[config.mk]
export PLATFORM = ihp-sg13g2
export DESIGN_NAME = dense_to_coo
export DESIGN_NICKNAME = d
export VERILOG_FILES = /design/src/rtl/dense_to_coo.sv
export SDC_FILE = /design/constraint.sdc
export NUM_CORES = 1
export LEC_CHECK = 0
export BUFFER_PORTS_ARGS = -buffer_cell sg13g2_buf_4
export CAP_MARGIN = 20
export CORE_ASPECT_RATIO = 1.4
export CORE_UTILIZATION = 52
export CTS_BUF_LIST = sg13g2_buf_2
export DETAILED_ROUTE_END_ITERATION = 7
export PLACE_DENSITY = 0.85
export RECOVER_POWER = 50
export SYNTH_ARGS = -nofsm -noshare
export SYNTH_HDL_FRONTEND = slang
export SYNTH_SLANG_ARGS = --single-unit
export TNS_END_PERCENT = 5
[constraint.sdc]
create_clock -name clk -period 1.5 [get_ports clk]
set_clock_uncertainty 0.15 [all_clocks]
set_input_delay 0.075 -clock clk [delete_from_list [all_inputs] [get_ports clk]]
set_output_delay 0.075 -clock clk [all_outputs]
set_load 0.01 [all_outputs]
[src/rtl/dense_to_coo.sv]
// Dense M x N matrix to COO entry stream converter.
// A start in IDLE snapshots the matrix and a nonzero mask. Nonzero entries
// are then emitted in row-major order over a valid/ready handshake, with at
// most MAX_LIST_SIZE entries per conversion. Any excess nonzeros are dropped
// and reported through the overflow flag.
module dense_to_coo #(
  parameter int DATA_SIZE     = 16,
  parameter int M             = 4,
  parameter int N             = 4,
  parameter int MAX_LIST_SIZE = 30,
  localparam int RW = (M > 1) ? $clog2(M) : 1,
  localparam int CLW = (N > 1) ? $clog2(N) : 1,
  localparam int CW = $clog2(MAX_LIST_SIZE + 1)
) (
  input  logic                     clk,
  input  logic                     rst,
  input  logic                     start,
  input  logic [M*N*DATA_SIZE-1:0] dense_in,
  output logic                     busy,
  output logic                     out_valid,
  input  logic                     out_ready,
  output logic [RW-1:0]            out_row,
  output logic [CLW-1:0]           out_col,
  output logic [DATA_SIZE-1:0]     out_val,
  output logic                     out_last,
  output logic                     done,
  output logic [CW-1:0]            nnz_count,
  output logic                     overflow
);

  typedef enum logic [1:0] {IDLE, SCAN, EMIT, DONE} state_t;

  state_t                     state_q, state_d;
  logic [M*N*DATA_SIZE-1:0]   snap_q, snap_d;
  logic [M*N-1:0]             mask_q, mask_d;
  logic                       out_valid_q, out_valid_d;
  logic [RW-1:0]              out_row_q, out_row_d;
  logic [CLW-1:0]             out_col_q, out_col_d;
  logic [DATA_SIZE-1:0]       out_val_q, out_val_d;
  logic                       out_last_q, out_last_d;
  logic                       done_q, done_d;
  logic [CW-1:0]              nnz_q, nnz_d;
  logic                       overflow_q, overflow_d;

  // Lowest pending nonzero and the mask that remains once it is taken.
  logic                       hit;
  logic [RW-1:0]              hit_row;
  logic [CLW-1:0]             hit_col;
  logic [DATA_SIZE-1:0]       hit_val;
  logic [M*N-1:0]             rest_mask;
  logic                       load;

  // Priority-encode the mask; nested row/column loops give the indices
  // directly so no divider is needed.
  always_comb begin
    // NOTE: every signal gets a default before any conditional assignment;
    // a path that leaves one unassigned would infer a latch.
    hit       = 1'b0;
    hit_row   = '0;
    hit_col   = '0;
    hit_val   = '0;
    rest_mask = mask_q;
    for (int r = 0; r < M; r++) begin
      for (int c = 0; c < N; c++) begin
        if (!hit && mask_q[r*N+c]) begin
          hit                = 1'b1;
          hit_row            = RW'(r);
          hit_col            = CLW'(c);
          hit_val            = snap_q[(r*N+c)*DATA_SIZE +: DATA_SIZE];
          rest_mask[r*N+c]   = 1'b0;
        end
      end
    end
  end

  // Next-state and next-output computation for the conversion FSM.
  always_comb begin
    state_d     = state_q;
    snap_d      = snap_q;
    mask_d      = mask_q;
    out_valid_d = out_valid_q;
    out_row_d   = out_row_q;
    out_col_d   = out_col_q;
    out_val_d   = out_val_q;
    out_last_d  = out_last_q;
    done_d      = 1'b0;
    nnz_d       = nnz_q;
    overflow_d  = overflow_q;
    load        = 1'b0;

    case (state_q)
      IDLE: begin
        if (start) begin
          snap_d     = dense_in;
          for (int i = 0; i < M*N; i++) begin
            mask_d[i] = |dense_in[i*DATA_SIZE +: DATA_SIZE];
          end
          nnz_d      = '0;
          overflow_d = 1'b0;
          state_d    = SCAN;
        end
      end
      SCAN: begin
        if (hit) begin
          load    = 1'b1;
          state_d = EMIT;
        end else begin
          done_d     = 1'b1;
          overflow_d = |mask_q;
          state_d    = DONE;
        end
      end
      EMIT: begin
        if (out_valid_q && out_ready) begin
          nnz_d = nnz_q + CW'(1);
          if (!out_last_q) begin
            // A non-last entry guarantees the mask still holds a nonzero.
            load = 1'b1;
          end else begin
            out_valid_d = 1'b0;
            done_d      = 1'b1;
            overflow_d  = |mask_q;
            state_d     = DONE;
          end
        end
      end
      DONE: begin
        state_d = IDLE;
      end
      default: state_d = IDLE;
    endcase

    // The entry being loaded is last if nothing remains after it, or if it
    // fills the list (it will be entry number nnz_d + 1).
    if (load) begin
      out_valid_d = 1'b1;
      out_row_d   = hit_row;
      out_col_d   = hit_col;
      out_val_d   = hit_val;
      mask_d      = rest_mask;
      out_last_d  = ~|rest_mask || (int'(nnz_d) + 1 == MAX_LIST_SIZE);
    end
  end

  // State and registered outputs, with synchronous reset.
  always_ff @(posedge clk) begin
    // NOTE: sequential state uses non-blocking assignments so every flop
    // samples pre-edge values regardless of statement order.
    if (rst) begin
      state_q     <= IDLE;
      // NOTE: the snapshot and mask are cleared with the control state so a
      // stale matrix can never leak into a later conversion.
      snap_q      <= '0;
      mask_q      <= '0;
      out_valid_q <= 1'b0;
      out_row_q   <= '0;
      out_col_q   <= '0;
      out_val_q   <= '0;
      out_last_q  <= 1'b0;
      done_q      <= 1'b0;
      nnz_q       <= '0;
      overflow_q  <= 1'b0;
    end else begin
      state_q     <= state_d;
      snap_q      <= snap_d;
      mask_q      <= mask_d;
      out_valid_q <= out_valid_d;
      out_row_q   <= out_row_d;
      out_col_q   <= out_col_d;
      out_val_q   <= out_val_d;
      out_last_q  <= out_last_d;
      done_q      <= done_d;
      nnz_q       <= nnz_d;
      overflow_q  <= overflow_d;
    end
  end

  assign busy      = (state_q != IDLE);
  assign out_valid = out_valid_q;
  assign out_row   = out_row_q;
  assign out_col   = out_col_q;
  assign out_val   = out_val_q;
  assign out_last  = out_last_q;
  assign done      = done_q;
  assign nnz_count = nnz_q;
  assign overflow  = overflow_q;

endmodule

Yosys cells after proc, flatten, opt, wreduce, memory -nomap -nowiden
Cells that the tools add are included.
{"block": "totals", "latch_bits": 0, "register_bits": 303, "word_cells": 189, "mem_count": 0, "inputBits": 260, "output_inout_bits": 30, "mem_bits_ro": 0, "ramBits": 0}
{"block": "op_classes", "n_mul": 0, "eq_ne": 8, "n_lt_le_gt_ge": 0, "div_mod_pow": 0, "bitwise": 0, "reduce_logical": 65, "add_sub_neg": 2, "shift": 0, "mux": 102}
{"cell": "$mux W16", "count": 19}
{"cell": "$reduce_or A16 Y1", "count": 17}
{"cell": "$mux W2", "count": 28}
{"cell": "$mux W1", "count": 48}
{"cell": "$logic_and A1 B1 Y1", "count": 16}
{"cell": "$logic_not A1 Y1", "count": 16}
{"cell": "$reduce_or A15 Y1", "count": 1}
{"cell": "$reduce_bool A2 Y1", "count": 6}
{"cell": "$mux W5", "count": 2}
{"cell": "$pmux W5 S2", "count": 1}
{"cell": "$ne A2 B2 Y1 const B", "count": 4}
{"cell": "$pmux W2 S4", "count": 1}
{"cell": "$add A5 B1 Y6 const B", "count": 1}
{"cell": "$eq A6 B5 Y1 const B", "count": 1}
{"cell": "$reduce_and A3 Y1", "count": 2}
{"cell": "$add A5 B1 Y5 const B", "count": 1}
{"cell": "$reduce_and A5 Y1", "count": 1}
{"cell": "$eq A2 B2 Y1 const B", "count": 2}
{"cell": "$pmux W1 S2", "count": 2}
{"cell": "$reduce_and A2 Y1", "count": 2}
{"cell": "$pmux W1 S3", "count": 1}
{"cell": "$reduce_bool A3 Y1", "count": 1}
{"cell": "$eq A2 B1 Y1 const B", "count": 1}
{"cell": "$logic_not A2 Y1", "count": 1}
{"cell": "other kinds (2)", "count": 2}

Longest topological paths before layout
Gate-level depths: netlist of run 1.
{"block": "logic_depth", "ltp_word": 50, "mapped_depth": 10, "ltp_nobuf": 6}

Least setup slack after synthesis of run 1
OpenSTA, ideal clock, no wires.
{"block": "synth_path", "path_kind": "register to register", "from": "register mask_q[0]", "to": "register out_val_q[6], in the netlist out_val[6]", "arrival_time_ns": 1.413, "setup_ns": 0.138, "slack_ns": -0.201, "synth_period_minus_slack_ns": 1.701, "n_path_buf": 3, "required_ns": 1.212, "stages_incl_launch_ff": 10, "cell_sequence": "dfrbpq_1 buf_8 nor4_2 nand3_1 buf_4 nor4_2 buf_8 a22oi_1 and4_1 a221oi_1"}
{"block": "synth_via", "elab_chain_len": 48, "word_cells_on_any_way": 64, "classes_between": "mux: 34; reduce/logical: 30"}
{"element": "from (decl)", "line_no": "35", "text": "logic [M*N-1:0] mask_q, mask_d;"}
{"element": "from (signal assigned)", "line_no": "166", "text": "mask_q <= mask_d;"}
{"element": "$mux W1", "line_no": "65", "text": "if (!hit && mask_q[r*N+c]) begin"}
{"element": "$logic_not A1 Y1", "line_no": "65"}
{"element": "$logic_and A1 B1 Y1", "line_no": "65"}
{"element": "$mux W1", "line_no": "65"}
{"element": "$logic_not A1 Y1", "line_no": "65"}
{"element": "$logic_and A1 B1 Y1", "line_no": "65"}
{"element": "$mux W1", "line_no": "65"}
{"element": "$logic_not A1 Y1", "line_no": "65"}
{"element": "(+32 left out)"}
{"element": "$logic_not A1 Y1", "line_no": "65"}
{"element": "$logic_and A1 B1 Y1", "line_no": "65"}
{"element": "$mux W1", "line_no": "65"}
{"element": "$logic_not A1 Y1", "line_no": "65"}
{"element": "$logic_and A1 B1 Y1", "line_no": "65"}
{"element": "$mux W1", "line_no": "65"}
{"element": "$mux W1", "line_no": "104", "text": "if (hit) begin"}
{"element": "$pmux W1 S2", "line_no": "91", "text": "case (state_q)"}
{"element": "to (signal assigned)", "line_no": "170", "text": "out_val_q <= out_val_d;"}
{"element": "to (decl)", "line_no": "39", "text": "logic [DATA_SIZE-1:0] out_val_q, out_val_d;"}
Several ways; a longest one is shown, not always the timed one.
A chain may end at the register's enable or synchronous reset.

Worst setup path after layout of run 1
{"block": "layout_path", "from": "register mask_q[1]", "to": "register out_val_q[10], in the netlist out_val[10]"}
{"block": "layout_via", "elab_chain_len": 46, "word_cells_on_any_way": 61, "classes_between": "mux: 32; reduce/logical: 29"}
{"element": "$logic_and A1 B1 Y1 (*)", "line_no": "65"}
{"element": "$mux W1", "line_no": "65"}
{"element": "$logic_not A1 Y1", "line_no": "65"}
{"element": "$logic_and A1 B1 Y1", "line_no": "65"}
{"element": "$mux W1", "line_no": "65"}
{"element": "$logic_not A1 Y1", "line_no": "65"}
{"element": "$logic_and A1 B1 Y1", "line_no": "65"}
{"element": "$mux W1", "line_no": "65"}
{"element": "(+30 left out)"}
{"element": "$logic_not A1 Y1", "line_no": "65"}
{"element": "$logic_and A1 B1 Y1", "line_no": "65"}
{"element": "$mux W1", "line_no": "65"}
{"element": "$logic_not A1 Y1", "line_no": "65"}
{"element": "$logic_and A1 B1 Y1", "line_no": "65"}
{"element": "$mux W1", "line_no": "65"}
{"element": "$mux W1", "line_no": "104"}
{"element": "$pmux W1 S2", "line_no": "91"}
Every way passes the cells marked *; elsewhere a longest branch is shown, timed or not.

==> results by group, run 1 <==
Critical path
  – Crit end category: register
  – Largest stage delay on the critical path: 0.22 ns
  – CP bufs+invs: 2
  – Critical path's top delay family: simple AND/OR/NAND/NOR gates
  – Cell Chain, Critical Path: nor4_2 > buf_1 > nand4_1 > o21ai_1 > and2_2 > buf_2 > nor3_1 > a221oi_1
  – Crit path required time: 1.72 ns
  – CP Launch Type: register
  – Critical path's slowest cell: o21ai_1
  – CP Class: register to register
  – Arr. time, crit path: 1.99 ns
  – CP max FO: 5

Drt
  – Via count: 21100
  – Final WL: 112 mm
  – DRC viols: 0
  – TritonRoute pass-1 iters: 5
  – DRT iter0 DRCs: 2825
  – Drt wl/cell: 34.7 µm
  – Vias per inst: 6.50
  – Post-route ant nets: 0

Yosys
  – Register area share after synthesis: 52.7%
  – Ranking of synthesized cells by area: dfrbpq_1 53%, nand2_1 15%, a21oi_1 10%
  – Syn Std Cell Area: 28200 µm²
  – Synth top cells by count: 572 x nand2_1, 322 x a21oi_1, 303 x dfrbpq_1
  – Count leader, synth: nand2_1
  – Mean Syn Cell Area: 15.2 µm²
  – Cell taking the most area after synthesis: dfrbpq_1
  – YS warnings: 1
  – Synth unique cells: 33
  – Synthesized instance count: 1850
  – Top-area cell type share of the netlist area: 52.7%
  – Primary FF master, synth: dfrbpq_1
  – Flops & latches, synth: 303

Floorplanning
  – Die X: 232 µm
  – Die area: 71900 µm²
  – I/O pin cnt: 290
  – Cell row count: 72
  – Die height: 310 µm
  – Total core area: 53400 µm²
  – # Taps: 0
  – Initial Util: 52.7%

STA
  – Fin worst setup slack: -0.266 ns
  – Hold WS: 0.0941 ns
  – Slew headroom: 83.8%
  – Post-route minimum period: 1.77 ns
  – Fin crit share: 118%
  – Final setup fails: 127
  – Max Clock Freq: 566 MHz
  – Final hold vios: 0
  – Worst Tran Pin Value: 0.406 ns
  – Final Max Tran Viols: 0
  – RSZ-0062 raised after global routing: yes
  – Pins over their fanout limit: 1

Hold path
  – Hold Path Class: primary input to register

CTS
  – Worst-path clk slew: 0.07 ns
  – CTS tree: built
  – Worst skew pair latency: 0.55 ns
  – Number of clock buffers inserted by TritonCTS: 82
  – Clock Tree Root: buf_2
  – Clock tree buffer depth: 3
  – Htree depth: 4
  – Num Clock Sinks: 303

Global route
  – Grt ovf: 0
  – Largest net degree at the start of global routing: 17
  – Initial antenna violation count: 1
  – First-pass GRT wire length: 162 mm
  – Vias in the first global route: 20000
  – Tot GR Track Use: 20.1%

Cells and area
  – Layout cell share with drive strength beyond 1: 16.0%
  – Nets: 3457
  – Non-filler cells, final: 3241
  – Antenna cell count: 0
  – Area delta synth->final: 62.6%
  – Final Instance Area: 45800 µm²

Job
  – Max cap viols: 0

Placed design
  – Worst slack, placed: -0.367 ns
  – DP Area: 36100 µm²
  – DP Cell Count: 2587
  – Routability cong.: 0.628
  – DP Wirelength: 67.5 mm
  – PortBufs: 289

Outcome
  – Outcome: finished, violations left
  – Failing checks: max-fanout violations, negative setup slack

Pwr
  – Tot Pwr: 19.0 mW
  – PD cells: 415 nW/µm²
  – Leak: 937 nW
  – Peak VDD IR: 25.1 mV
==> tightest hold or removal path, stage by stage <==
cell and delay, ns:
dlygate4sd3_1 0.35, buf_4 0.13, buf_8 0.11, nor3_1 0.04
==> worst paths after layout <==
kind | startpoint | end | slack, ns | cells after the start
worst max-delay path | mask_q[1] | out_val[10] | -0.27 | 8
worst min-delay path | rst | nnz_count[0] | 0.09 | 4
worst max register to register | mask_q[1] | out_val[10] | -0.27 | 8
worst min register to register | snap_q[105] | snap_q[105] | 0.16 | 2
==> through the flow <==
stage / utilization (%) / setup TNS [ns]
after floorplan: - / -5.26
after global placement: 67.5 / -4.55
after detailed placement: 67.5 / -6.23
after CTS: 85.5 / -3.92
after global routing: 85.7 / -30.06
final: 85.7 / -9.98
==> timing repair <==
item / CTS / global route
setup buffers: 5 / 6
endpoints found under the hold margin: 293 / 2
pin swaps: 48 / 14
endpoints found under the setup margin: 52 / 80
resized for setup: 36 / 40
hold buffers: 514 / 2
==> state kept, by name, indices dropped and copies added, names as in the netlist <==
signal     cells
snap_q       256
done           1
out_col        2
mask_q        16
out_last       1
out_valid      1
nnz_count      5
out_val       16
state_q        2
overflow       1
out_row        2
==> cells in the final DEF (no fill, tap or decap), types with 6 or more instances in the layout <==
master         synthesis  routed
nor3_2                 2       6
nor3_1                26      22
buf_2                  7     164
nand2b_1              20      20
a22oi_1               64      64
nand4_1               19      19
buf_1                141     217
buf_8                  3      25
o21ai_1               48      48
nand2_1              572     570
dlygate4sd3_1          0     516
dlygate4sd2_1          0       9
dfrbpq_1             303     299
tiehi                  1     303
inv_1                 58      79
and4_1                16      16
a221oi_1              53      53
nor2b_1               19      18
buf_4                  6     283
nor2_1                59      52
nor2_2                 1       8
nand3_1                6       6
nor4_1                76      74
a21oi_1              322     315
inv_2                  0       9
a21oi_2                0       7
==> layout make-up <==
type	instances	area, µm²
flip-flops and latches	303	14900
clock inverters	31	191
multi-input cells	1331	11900
fillers	1688	7640
inverters	58	316
clock buffers	97	880
tie cells	303	2200
repair buffers	1118	15500
==> power breakdown <==
group	switching, mW	total (mW)	internal [mW]
clock	2.29	3.64	1.35
sequential	0.275	11.8	11.5
combinational	1.79	3.59	1.80
total	4.36	19.0	14.6
==> kinds of logic after synthesis <==
kind of cell	count (synthesis)	share of synthesized area, %
buffers and inverters	215	5.54
AND/OR/NAND/NOR	836	24.2
AO/OA/AOI/OAI	489	17.2
flip-flops	303	52.7
multiplexers	3	0.193
other	1	0.0258
XOR/XNOR	3	0.155
==> metal layers <==
layer	track usage [%]	vias up	wire length, µm	part of all wire (%)
Metal1	-	9076	-	-
Metal3	24.0	2060	39000	35
Metal5	0	-	251	0.22
Metal2	52.4	9868	51900	46
Metal4	8.01	51	21200	19
No activity file was read; power rests on OpenSTA's default activity.
==> run 2, diff against run 1 <==
ABC_AREA = 1   (was not set)
TNS_END_PERCENT = 1   (was 5)
==> run 2 against run 1 <==
  * The run still ends with max-fanout violations, negative setup slack unresolved
  * Via count up 3.4%
  * Die area rose by 0.46%
  * Area after synthesis grew 0.53%
  * First-iteration DRC count decreased by 3.0%
  * Clock power grew 3%
  * Sequential share of layout area is 0.13 points lower
  * Clock-buffer cell count is the same
  * Critical path type unchanged
  * Critical endpoint is now out_val[9]
==> results by group, run 2 <==
Outcome
  – Outcome: finished, violations left (unchanged)
  – Failing checks: max-fanout violations, negative setup slack (unchanged)

Yosys
  – Synthesized instance count: 1976 (was 1850)
  – Largest family of logic cells by synthesized area: simple AND/OR/NAND/NOR gates (unchanged)
  – Synth unique cells: 28 (was 33)
  – Synth top cells by count: 303 x dfrbpq_1, 301 x inv_1, 291 x o21ai_1 (was 572 x nand2_1, 322 x a21oi_1, 303 x dfrbpq_1)
  – Ranking of synthesized cells by area: dfrbpq_1 52%, o21ai_1 9.3%, a21oi_1 8.7% (was dfrbpq_1 53%, nand2_1 15%, a21oi_1 10%)
  – Xor and xnor area share after synthesis: 0% (was 0.155%)
  – Mean Syn Cell Area: 14.3 µm² (was 15.2 µm²)
  – Count leader, synth: dfrbpq_1 (was nand2_1)
  – Top-area cell type share of the netlist area: 52.4% (was 52.7%)
  – Primary FF master, synth: dfrbpq_1 (unchanged)
  – Cell taking the most area after synthesis: dfrbpq_1 (unchanged)
  – Register area share after synthesis: 52.4% (was 52.7%)
  – Syn Std Cell Area: 28300 µm² (was 28200 µm²)
  – Simple-gate share of the synthesized area: 19.5% (was 24.2%)
  – YS warnings: 1 (unchanged)
  – Mux contribution to synthesized area: 0% (was 0.193%)
  – Flops & latches, synth: 303 (unchanged)
  – Compound-gate portion of the synthesized area: 18.8% (was 17.2%)

Critical path
  – CP Class: register to register (unchanged)
  – CP Launch Type: register (unchanged)
  – CP max FO: 8 (was 5)
  – Crit end category: register (unchanged)
  – Crit path required time: 1.75 ns (was 1.72 ns)
  – Crit. Startpoint: mask_q[1] (unchanged)
  – Reg2reg start: mask_q[1] (unchanged)
  – Arr. time, crit path: 2.50 ns (was 1.99 ns)

Drt
  – Final WL: 115 mm (was 112 mm)
  – Routed wl Metal4: 25.0 mm (was 21.2 mm)
  – Wire length on Metal2: 52.3 mm (was 51.9 mm)
  – DRC viols: 0 (unchanged)
  – DRT iter0 DRCs: 2739 (was 2825)
  – Post-route ant nets: 0 (unchanged)
  – Drt wl/cell: 33.8 µm (was 34.7 µm)
  – TritonRoute pass-1 iters: 5 (unchanged)
  – Metal3 WL post-DR: 37.1 mm (was 39.0 mm)
  – Vias per inst: 6.43 (was 6.50)
  – Via count: 21800 (was 21100)

STA
  – Final Max Tran Viols: 0 (unchanged)
  – Pins over their fanout limit: 1 (unchanged)
  – Hold WS: 0.0617 ns (was 0.0941 ns)
  – RSZ-0062 raised after global routing: yes (unchanged)
  – Final setup fails: 221 (was 127)
  – Post-route minimum period: 2.25 ns (was 1.77 ns)
  – Max Clock Freq: 444 MHz (was 566 MHz)
  – Fin worst setup slack: -0.750 ns (was -0.266 ns)
  – Fin crit share: 150% (was 118%)
  – Final hold vios: 0 (unchanged)
  – Worst Tran Pin Value: 0.341 ns (was 0.406 ns)
  – Slew headroom: 86.4% (was 83.8%)

Floorplanning
  – Initial Util: 52.9% (was 52.7%)
  – Die area: 72200 µm² (was 71900 µm²)
  – Die X: 232 µm (about the same)
  – Cell row count: 72 (unchanged)
  – I/O pin cnt: 290 (unchanged)
  – Die height: 311 µm (was 310 µm)
  – # Taps: 0 (unchanged)
  – Total core area: 53600 µm² (was 53400 µm²)

CTS
  – Worst-path clk slew: 0.08 ns (was 0.07 ns)
  – Number of clock buffers inserted by TritonCTS: 84 (was 82)
  – Clock tree buffer depth: 3 (unchanged)
  – Num Clock Sinks: 303 (unchanged)
  – Worst skew pair latency: 0.56 ns (was 0.55 ns)
  – Htree depth: 4 (unchanged)
  – CTS tree: built (unchanged)
  – Clock Tree Root: buf_2 (unchanged)

Hold path
  – Hold_sp: dense_in[216] (was rst)
  – Hold Path Class: primary input to register (unchanged)

Cells and area
  – Largest register by flop count: snap_q (unchanged)
  – Util after Layout: 85.8% (was 85.7%)
  – Layout cell share with drive strength beyond 1: 16.0% (about the same)
  – Max FFs per register: 256 (unchanged)
  – Footprint of the multi-input gates: 11000 µm² (was 11900 µm²)
  – # fillers: 1529 (was 1688)
  – Most frequent cells in the layout: 496 x dlygate4sd3_1, 328 x inv_1, 303 x tiehi, 301 x dfrbpq_1, 291 x o21ai_1 (was 570 x nand2_1, 516 x dlygate4sd3_1, 315 x a21oi_1, 303 x tiehi, 299 x dfrbpq_1)
  – FF/Latch Area: 14800 µm² (was 14900 µm²)
  – Nets: 3598 (was 3457)
  – Antenna cell count: 0 (unchanged)
  – Area delta synth->final: 62.4% (was 62.6%)
  – Commonest non-fill, non-tap cell in the layout: dlygate4sd3_1 (was nand2_1)

Placed design
  – PortBufs: 289 (unchanged)
  – DP Wirelength: 62.2 mm (was 67.5 mm)
  – Routability cong.: 0.562 (was 0.628)

Pwr
  – Leak: 981 nW (was 937 nW)
  – PD cells: 464 nW/µm² (was 415 nW/µm²)
  – Peak VDD IR: 16.7 mV (was 25.1 mV)

Global route
  – Grt ovf: 0 (unchanged)
  – Largest net degree at the start of global routing: 17 (unchanged)
  – Vias in the first global route: 20000 (about the same)
  – Initial antenna violation count: 0 (was 1)
  – Tot GR Track Use: 19.7% (was 20.1%)
  – First-pass GRT wire length: 159 mm (was 162 mm)

Job
  – Max cap viols: 0 (unchanged)
==> run 2: what timing repair did <==
item,CTS,global route
hold buffers,456,40
setup buffers,0,3
resized for setup,39,47
pin swaps,17,26
setup endpoints to repair,60,256
hold endpoints to repair,293,40
==> run 2: cell families (layout without fill, tap and decap cells) <==
| group | count (synthesis) | count (layout) |
|---|---|---|
| and+or+nand+nor | 662 | 662 |
| other | 1 | 303 |
| buffers and inverters | 428 | 1533 |
| AOI/OAI and AO/OA | 582 | 582 |
| DFF | 303 | 303 |
==> run 2: area by class of cell <==
class / count / share of cell area (%)
inverter: 304 / 3.63
tie: 303 / 4.78
timing repair buffer: 1098 / 32.9
multi-input combinational: 1244 / 24.0
clock inverter: 34 / 0.430
sequential: 303 / 32.3
clock buffer: 97 / 1.91
==> run 2: power breakdown <==
part	total, mW	internal (mW)	switching [mW]
registers	12.6	12.2	0.467
logic	4.97	2.23	2.74
clock network	3.75	1.35	2.40
total	21.3	15.7	5.61
==> run 2: path summary, 6_finish.rpt <==
check	endpoint	slack, ns	depth (start not counted)
worst max-delay path	out_val[9]	-0.75	15
worst min-delay path	snap_q[216]	0.06	4
worst max register to register	out_val[9]	-0.75	15
worst min register to register	snap_q[101]	0.16	2
==> run 2: worst max-delay path: stages (launching register included) <==
cell and delay [ns]:
dfrbpq_2 0.21, buf_8 0.09, nor2b_2 0.10, buf_4 0.11, a22oi_1 0.17, nand3_1 0.18, nor2_2 0.11, nand2_1 0.09
nor2_1 0.10, nand3_1 0.14, nor3_2 0.14, nand3_1 0.14, nor2_1 0.12, nand3_1 0.14, nor2_1 0.10, nor2_2 0.05
==> run 2: layer usage <==
layer   up-vias  global-route usage (%)  part of all wire (%)
Metal1     9214                       -                     -
Metal5        -                       0                  0.17
Metal2    10100                    52.3                    46
Metal4       76                    8.84                    22
Metal3     2378                    21.9                    32
==> run 2: metrics by stage <==
stage | cell area [µm²] | power (mW) | TNS, ns | std cells | setup WS, ns
after floorplan | 30500 | 14.4 | -12.98 | 2278 | -0.366
after global placement | 36600 | 16.2 | -20.92 | 2749 | -0.960
after global routing | 46000 | 21.9 | -65.58 | 3383 | -0.883
after detailed placement | 36600 | 16.3 | -23.81 | 2753 | -0.975
after CTS | 45300 | 20.3 | -21.93 | 3340 | -0.722
final | 46000 | 21.3 | -38.55 | 3383 | -0.750
